<file path="src/rtl/main_decoder_pkg.sv">
// Shared constants and control-word layout for the main decoder.
// Field order of ctrl_t is the bit order of the exported control word.
package main_decoder_pkg;

  localparam int CTRL_W = 13;

  localparam logic [1:0] OP_DP  = 2'b00;
  localparam logic [1:0] OP_MEM = 2'b01;
  localparam logic [1:0] OP_BR  = 2'b10;

  localparam logic [1:0] IMM_DP  = 2'b00;
  localparam logic [1:0] IMM_MEM = 2'b01;
  localparam logic [1:0] IMM_BR  = 2'b10;

  localparam logic [5:0] BX_FUNCT    = 6'b010010;
  localparam logic [3:0] BX_INSTR74  = 4'b0001;
  localparam logic [3:0] MUL_INSTR74 = 4'b1001;

  typedef struct packed {
    logic       branch;
    logic       mem_to_reg;
    logic       mem_w;
    logic       alu_src;
    logic [1:0] imm_src;
    logic       reg_w3;
    logic       reg_w1;
    logic [1:0] reg_src;
    logic       alu_op;
    logic       post_idx;
    logic       mult;
  } ctrl_t;

endpackage

</file>
<file path="src/rtl/main_decoder.sv">
// Main instruction decoder: combinational control word plus
// a registered copy for debug and pipeline tapping.
module main_decoder
  import main_decoder_pkg::*;
(
  input  logic              clk,
  input  logic              rst_n,
  input  logic [1:0]        op,
  input  logic [5:0]        funct,
  input  logic [3:0]        instr74,
  output logic              branch,
  output logic              mem_to_reg,
  output logic              mem_w,
  output logic              alu_src,
  output logic [1:0]        imm_src,
  output logic              reg_w3,
  output logic              reg_w1,
  output logic [1:0]        reg_src,
  output logic              alu_op,
  output logic              post_idx,
  output logic              mult,
  output logic [CTRL_W-1:0] ctrl_q
);

  ctrl_t ctrl;
  logic  is_bx;
  logic  is_mul;

  assign is_bx  = (funct == BX_FUNCT) && (instr74 == BX_INSTR74);
  assign is_mul = !funct[5] && (instr74 == MUL_INSTR74);

  // Memory path reads only funct[5,4,1,0] so unknown [3:2] stay contained
  always_comb begin
    ctrl = '0;
    unique case (op)
      OP_DP: begin
        unique case (1'b1)
          is_bx: begin
            ctrl.branch = 1'b1;
          end
          is_mul: begin
            ctrl.mult   = 1'b1;
            ctrl.reg_w1 = 1'b1;
            ctrl.reg_w3 = funct[3];
          end
          default: begin
            ctrl.reg_w3  = 1'b1;
            ctrl.alu_op  = 1'b1;
            ctrl.alu_src = funct[5];
            ctrl.imm_src = IMM_DP;
          end
        endcase
      end
      OP_MEM: begin
        ctrl.imm_src    = IMM_MEM;
        ctrl.alu_src    = ~funct[5];
        ctrl.mem_to_reg = funct[0];
        ctrl.reg_w3     = funct[0];
        ctrl.mem_w      = ~funct[0];
        ctrl.reg_w1     = ~funct[4] | funct[1];
        ctrl.post_idx   = ~funct[4];
      end
      OP_BR: begin
        ctrl.branch  = 1'b1;
        ctrl.alu_src = 1'b1;
        ctrl.imm_src = IMM_BR;
        ctrl.reg_w3  = funct[4];
        ctrl.reg_src = {funct[4], 1'b1};
      end
      default: begin
        ctrl = '0;
      end
    endcase
  end

  assign branch     = ctrl.branch;
  assign mem_to_reg = ctrl.mem_to_reg;
  assign mem_w      = ctrl.mem_w;
  assign alu_src    = ctrl.alu_src;
  assign imm_src    = ctrl.imm_src;
  assign reg_w3     = ctrl.reg_w3;
  assign reg_w1     = ctrl.reg_w1;
  assign reg_src    = ctrl.reg_src;
  assign alu_op     = ctrl.alu_op;
  assign post_idx   = ctrl.post_idx;
  assign mult       = ctrl.mult;

  always_ff @(posedge clk or negedge rst_n) begin
    if (!rst_n) begin
      ctrl_q <= '0;
    end else begin
      ctrl_q <= ctrl;
    end
  end

endmodule

</file>
<file path="config.mk">
export PLATFORM = asap7
export DESIGN_NAME = main_decoder
export DESIGN_NICKNAME = d
export VERILOG_FILES = /design/src/rtl/main_decoder_pkg.sv /design/src/rtl/main_decoder.sv
export SDC_FILE = /design/constraint.sdc
export NUM_CORES = 1
export LEC_CHECK = 0
export BUFFER_PORTS_ARGS = -buffer_cell BUFx2_ASAP7_75t_R
export CORE_MARGIN = 2
export CORE_UTILIZATION = 30
export CORNER = BC
export CTS_CLUSTER_SIZE = 8
export DETAILED_ROUTE_END_ITERATION = 6
export GPL_ROUTABILITY_DRIVEN = 1
export SLEW_MARGIN = 10
export SYNTH_ARGS = -nofsm -noshare
export SYNTH_HDL_FRONTEND = slang
export SYNTH_SLANG_ARGS = --single-unit
</file>
<file path="constraint.sdc">
# times in ps, capacitances in fF
create_clock -name clk -period 520 [get_ports clk]
set_clock_uncertainty 5 [all_clocks]
set_input_delay 156 -clock clk [delete_from_list [all_inputs] [get_ports clk]]
set_output_delay 156 -clock clk [all_outputs]
set_load 0.5 [all_outputs]
</file>
==> reports/metrics.cfg, run 1 <==
[sta]
setup_viol=0
slew_headroom_pct=88.22
period_minus_slack_ps=442.9
hold_viol_final=0
maxSlewViolCount=0
finalWorstSetupSlack_ps=77.09
tns_ps=0
fmax_mhz=2258
fin_crit_sh_pct=85.18
worst_slew_pin_slew_ps=37.69
rsz0062_at_grt=no

[synth]
synth-seq-area-share_pct=57.88
yosys_register_bits=12
ys.warnings.count=1
synthCells=57
synth.distinct_cells=16
syn_area_per_cell_sq_um=0.1379
syn_area_sq_um=7.859

[clock_tree]
cts_resized=0
cts_tree=built
ctsHoldBuffers=0
cts_num_sinks=12
clock-root-buffer=BUFx2
cts_setup_buffers=0
htreeDepth=1
cts_buffers=3
clk_path_buf_depth=2
cts.clk_slew.worst_paths_ps=14

[floorplan]
placementRows=18
start_util_pct=32.20
die_w_um=9.118
die_area_sq_um=83.14
die_h_um=9.118
core_area_sq_um=24.41
ioPinCount=40

[setup_path]
arrival_ps=282
cp_cell_sequence=BUFx2 > INVx1 > OR4x1 > OR4x1 > OA211x2 > BUFx2
worst-path-max-fanout=3
cp_top_family=simple AND/OR/NAND/NOR gates
startpoint=instr74[0]
crit_end=alu_op
crit_path_start_kind=input pin
critPathCaptureType=primary output
slowest_stage=OR4x1
cp.required_ps=359
timing_worst_setup_path_type=in -> out
max_stage_delay_ps=34
path_buf_inv=3
cp.depth=6

[route]
dr_wl_m4_um=28
drt_wl_total_um=199
first_iter_violations=14
via_per_inst=4.231
vias=605
drtPass1Iterations=2
wire_per_inst_um=1.392
wirelength_m2_um=53
ant_nets=0
routed-wl-m3_um=90
drt_drc_violations_left=0

[place]
port_buffers=39
place_inst=140
dp_hpwl_um=186.9
dp_slack_ps=76.88
place_congestion=0.4857

[finish]
final_cells=143
top_register=ctrl_q
syn_to_final_growth_pct=55.65
largest_reg_flops=12
reg_top3=ctrl_q x12
drive_above_1_share_pct=44.86
nets=123
fillers=165
antenna-diode-count=0

[pwr]
total_power_mw=0.05841
p_per_area_nw_per_um2=4775
power.leakage_nw=5.091
ir_drop_uv=1426

[job]
maxCapViolCount=0

[global_route]
grt_max_degree=13
grt_pass1_wl_um=302
gr-usage-all-layers_pct=3.008
grt_overflow=0
grt_pass1_vias=611

[min_path]
hold_path.class=in -> async

[outcome]
status=complete, no violations

==> cells in the final DEF (no fill, tap or decap) <==
cell type	synthesis	routed
XNOR2x2	1	1
BUFx2	3	42
INVx1	20	20
DFFASRHQNx1	12	12
AND3x1	4	4
AND5x1	1	1
OA31x2	1	1
OA211x2	1	1
AO21x1	2	2
OR4x1	3	3
AND2x2	2	2
OR2x2	1	1
AOI21x1	1	1
NAND2x1	1	1
TIEHIx1	1	12
NOR2x1	3	3
==> stage by stage <==
stage / hold WS, ps / cell area, sq um / utilization (%)
after floorplan: 134.1 / 8.340 / -
after global placement: 155.5 / 12.01 / 49.22
after detailed placement: 155.4 / 12.01 / 49.22
after CTS: 121.9 / 12.23 / 50.12
after global routing: 122.4 / 12.23 / 50.12
final: 121.5 / 12.23 / 50.12
==> synth_stat cells <==
master	n	area (sq um)
INVx1	20	0.8748
DFFASRHQNx1	12	4.549
AND3x1	4	0.3499
BUFx2	3	0.2187
NOR2x1	3	0.2624
OR4x1	3	0.3062
AND2x2	2	0.1750
AO21x1	2	0.1750
AND5x1	1	0.1166
AOI21x1	1	0.1166
NAND2x1	1	0.08748
OA211x2	1	0.1166
OA31x2	1	0.2187
OR2x2	1	0.08748
TIEHIx1	1	0.04374
XNOR2x2	1	0.1604
==> routing by layer <==
metal	track usage (%)	share of wire (%)
M7	0	0
M6	0	0
M5	2.923	13
M4	2.024	14
M3	6.015	45
M2	3.984	27
==> worst min path at each step <==
| stage | from | endpoint | slack, ps |
|---|---|---|---|
| after floorplan | rst_n | ctrl_q[0] | 134 |
| after global placement | rst_n | ctrl_q[2] | 155 |
| after detailed placement | rst_n | ctrl_q[2] | 155 |
| after CTS | rst_n | ctrl_q[9] | 122 |
| after global routing | rst_n | ctrl_q[9] | 122 |
| final | rst_n | ctrl_q[9] | 122 |
==> final cells by class <==
type / instances / area, sq um / area share, %
tie cells: 12 / 0.5249 / 4.291
repair buffers: 39 / 2.843 / 23.24
well taps: 36 / 1.050 / 8.582
clock buffers: 3 / 0.2187 / 1.788
multi-input cells: 21 / 2.172 / 17.76
flip-flops and latches: 12 / 4.549 / 37.19
inverters: 20 / 0.8748 / 7.151
==> cell families (layout without fill, tap and decap cells) <==
| logic type | Yosys count | in the layout | share of synthesized area [%] |
|---|---|---|---|
| AO/OA/AOI/OAI | 5 | 5 | 7.978 |
| XOR/XNOR | 1 | 1 | 2.041 |
| buffers and inverters | 23 | 62 | 13.91 |
| flip-flops | 12 | 12 | 57.88 |
| other | 1 | 12 | 0.5566 |
| AND/OR/NAND/NOR | 15 | 15 | 17.63 |
==> where the power goes <==
group          total (mW)  switching [mW]  internal [mW]  leakage [nW]
clock              0.0178         0.00997        0.00779         0.130
combinational      0.0146         0.00702        0.00755          3.66
sequential         0.0261        0.000506         0.0256          1.30
total              0.0584          0.0175         0.0409          5.09
Note: power is estimated with default switching activity, not from simulation.
==> run 2: changes to the inputs <==
--- a/config.mk
+++ b/config.mk
@@ -5,7 +5,7 @@
 export SDC_FILE = /design/constraint.sdc
 export NUM_CORES = 1
 export LEC_CHECK = 0
-export BUFFER_PORTS_ARGS = -buffer_cell BUFx2_ASAP7_75t_R
+export BUFFER_PORTS_ARGS = -buffer_cell BUFx4_ASAP7_75t_R
 export CORE_MARGIN = 2
 export CORE_UTILIZATION = 30
 export CORNER = BC
==> run 2 against run 1 <==
  * Clock power barely moved
  * Setup slack got worse by 8.9 ps
  * Final cell count did not move
  * Wire length rose by 1.5%
  * Sequential cell count did not move
  * Maximum frequency fell by 2.0%
  * Final area rose by 9.3%
  * Hold slack got worse by 0.59 ps
  * Total power rose by 7.0%
  * Die area did not move
  * Critical endpoint unchanged
  * Largest cell class unchanged
==> reports/metrics.cfg, run 2 (synthesized netlist as in run 1, its figures left out) <==
[outcome]
status=complete, no violations

[route]
wire_per_inst_um=1.413  ; +1.5%
drt_drc_violations_left=0  ; unchanged
vias=622  ; +2.8%
first_iter_violations=12  ; -2
drtPass1Iterations=2  ; unchanged
ant_nets=0  ; unchanged
drt_wl_total_um=202  ; +1.5%
via_per_inst=4.350  ; +2.8%

[sta]
rsz0062_at_grt=no
hold_ws_ps=121.0  ; -0.5910 ps
tns_ps=0  ; unchanged
slew_headroom_pct=91.47  ; +3.2 points
fmax_mhz=2213  ; -2.0%
finalWorstSetupSlack_ps=68.16  ; -8.931 ps
maxSlewViolCount=0  ; unchanged
setup_viol=0  ; unchanged
worst_slew_pin_slew_ps=27.30  ; -10.39 ps
period_minus_slack_ps=451.8  ; +8.931 ps
hold_viol_final=0  ; unchanged
fin_crit_sh_pct=86.89  ; +1.7 points

[finish]
top_register=ctrl_q
final_util_pct=54.78  ; +4.7 points
drive_above_1_share_pct=44.86  ; unchanged
largest_reg_flops=12  ; unchanged
layout.cells.most_common_list=BUFx4 (39), INVx1 (20), DFFASRHQNx1 (12), TIEHIx1 (12), AND3x1 (4)
antenna-diode-count=0  ; unchanged
reg_top3=ctrl_q x12
layout_commonest_cell=BUFx4
nets=123  ; unchanged
syn_to_final_growth_pct=70.12
fin_area_sq_um=13.37  ; +9.3%

[place]
dp_slack_ps=68.14  ; -8.736 ps
place_congestion=0.4811  ; -0.95%
port_buffers=39  ; unchanged
dp_hpwl_um=189.2  ; +1.2%
placed_cell_area_sq_um=13.15  ; +9.5%

[floorplan]
placementRows=18  ; unchanged
ioPinCount=40  ; unchanged
die_area_sq_um=83.14  ; unchanged
die_h_um=9.118  ; unchanged
start_util_pct=32.20  ; unchanged
die_w_um=9.118  ; unchanged
core_area_sq_um=24.41  ; unchanged

[global_route]
grt_pass1_vias=633  ; +3.6%
grt_pass1_wl_um=314  ; +4.0%
grt_overflow=0  ; unchanged
gr-usage-all-layers_pct=3.122  ; +0.11 points
grt_max_degree=13  ; unchanged

[clock_tree]
cts_buffers=3  ; unchanged
cts_resized=0  ; unchanged
cts_tree=built
clock-root-buffer=BUFx2
clk_path_buf_depth=2  ; unchanged
cts.clk_slew.worst_paths_ps=15  ; about the same
cts_num_sinks=12  ; unchanged
cts_setup_buffers=0  ; unchanged
ctsHoldBuffers=0  ; unchanged
htreeDepth=1  ; unchanged

[setup_path]
crit_path_start_kind=input pin
timing_worst_setup_path_type=in -> out
critPathCaptureType=primary output
crit_end=alu_op
startpoint=instr74[0]
arrival_ps=291  ; +9 ps
worst-path-max-fanout=3  ; unchanged
cp.required_ps=359  ; about the same

[pwr]
p_per_area_nw_per_um2=4676  ; -2.1%
power.leakage_nw=6.299  ; +24%
ir_drop_uv=1830  ; +28%

[min_path]
hold_path.class=in -> async

[job]
maxCapViolCount=0  ; unchanged

==> run 2: how the worst min path moves through the flow <==
stage / start / to / slack, ps / depth (start not counted)
CTS: rst_n / ctrl_q[2] / 121 / 1
floorplan: rst_n / ctrl_q[0] / 134 / 0
detailed placement: rst_n / ctrl_q[2] / 161 / 1
finish: rst_n / ctrl_q[2] / 121 / 1
global route: rst_n / ctrl_q[2] / 121 / 1
global placement: rst_n / ctrl_q[2] / 160 / 1
==> run 2: area by class of cell <==
cell class	count	area (sq um)
repair buffers	39	3.980
well taps	36	1.050
flip-flops and latches	12	4.549
multi-input cells	21	2.172
inverters	20	0.8748
clock buffers	3	0.2187
fillers	150	11.04
tie cells	12	0.5249
==> run 2: stage by stage <==
stage	std cells	total power, mW
floorplan	68	0.03319
CTS	143	0.06329
detailed placement	140	0.04563
global route	143	0.06486
finish	143	0.06252
global placement	140	0.04552
==> run 2: per-layer routing <==
layer  track usage [%]  vias up  routed length, um
M2               4.613      298                 54
M5               2.205        0                 21
M3               6.360       46                 95
M4               2.227       23                 31
M1                   -      255                  -
M6                   0        0                  0
M7                   0        -                  0
==> run 2: power by group <==
part / leakage, nW / internal, mW / switching, mW / total, mW
combinational: 4.86 / 0.0115 / 0.00707 / 0.0186
sequential: 1.30 / 0.0256 / 0.000507 / 0.0261
clock: 0.130 / 0.00780 / 0.0101 / 0.0179
total: 6.30 / 0.0449 / 0.0176 / 0.0625
==> run 2: critical path: stages <==
cell	delay (ps)
BUFx4	15
INVx1	5
OR4x1	32
OR4x1	34
OA211x2	30
BUFx4	19
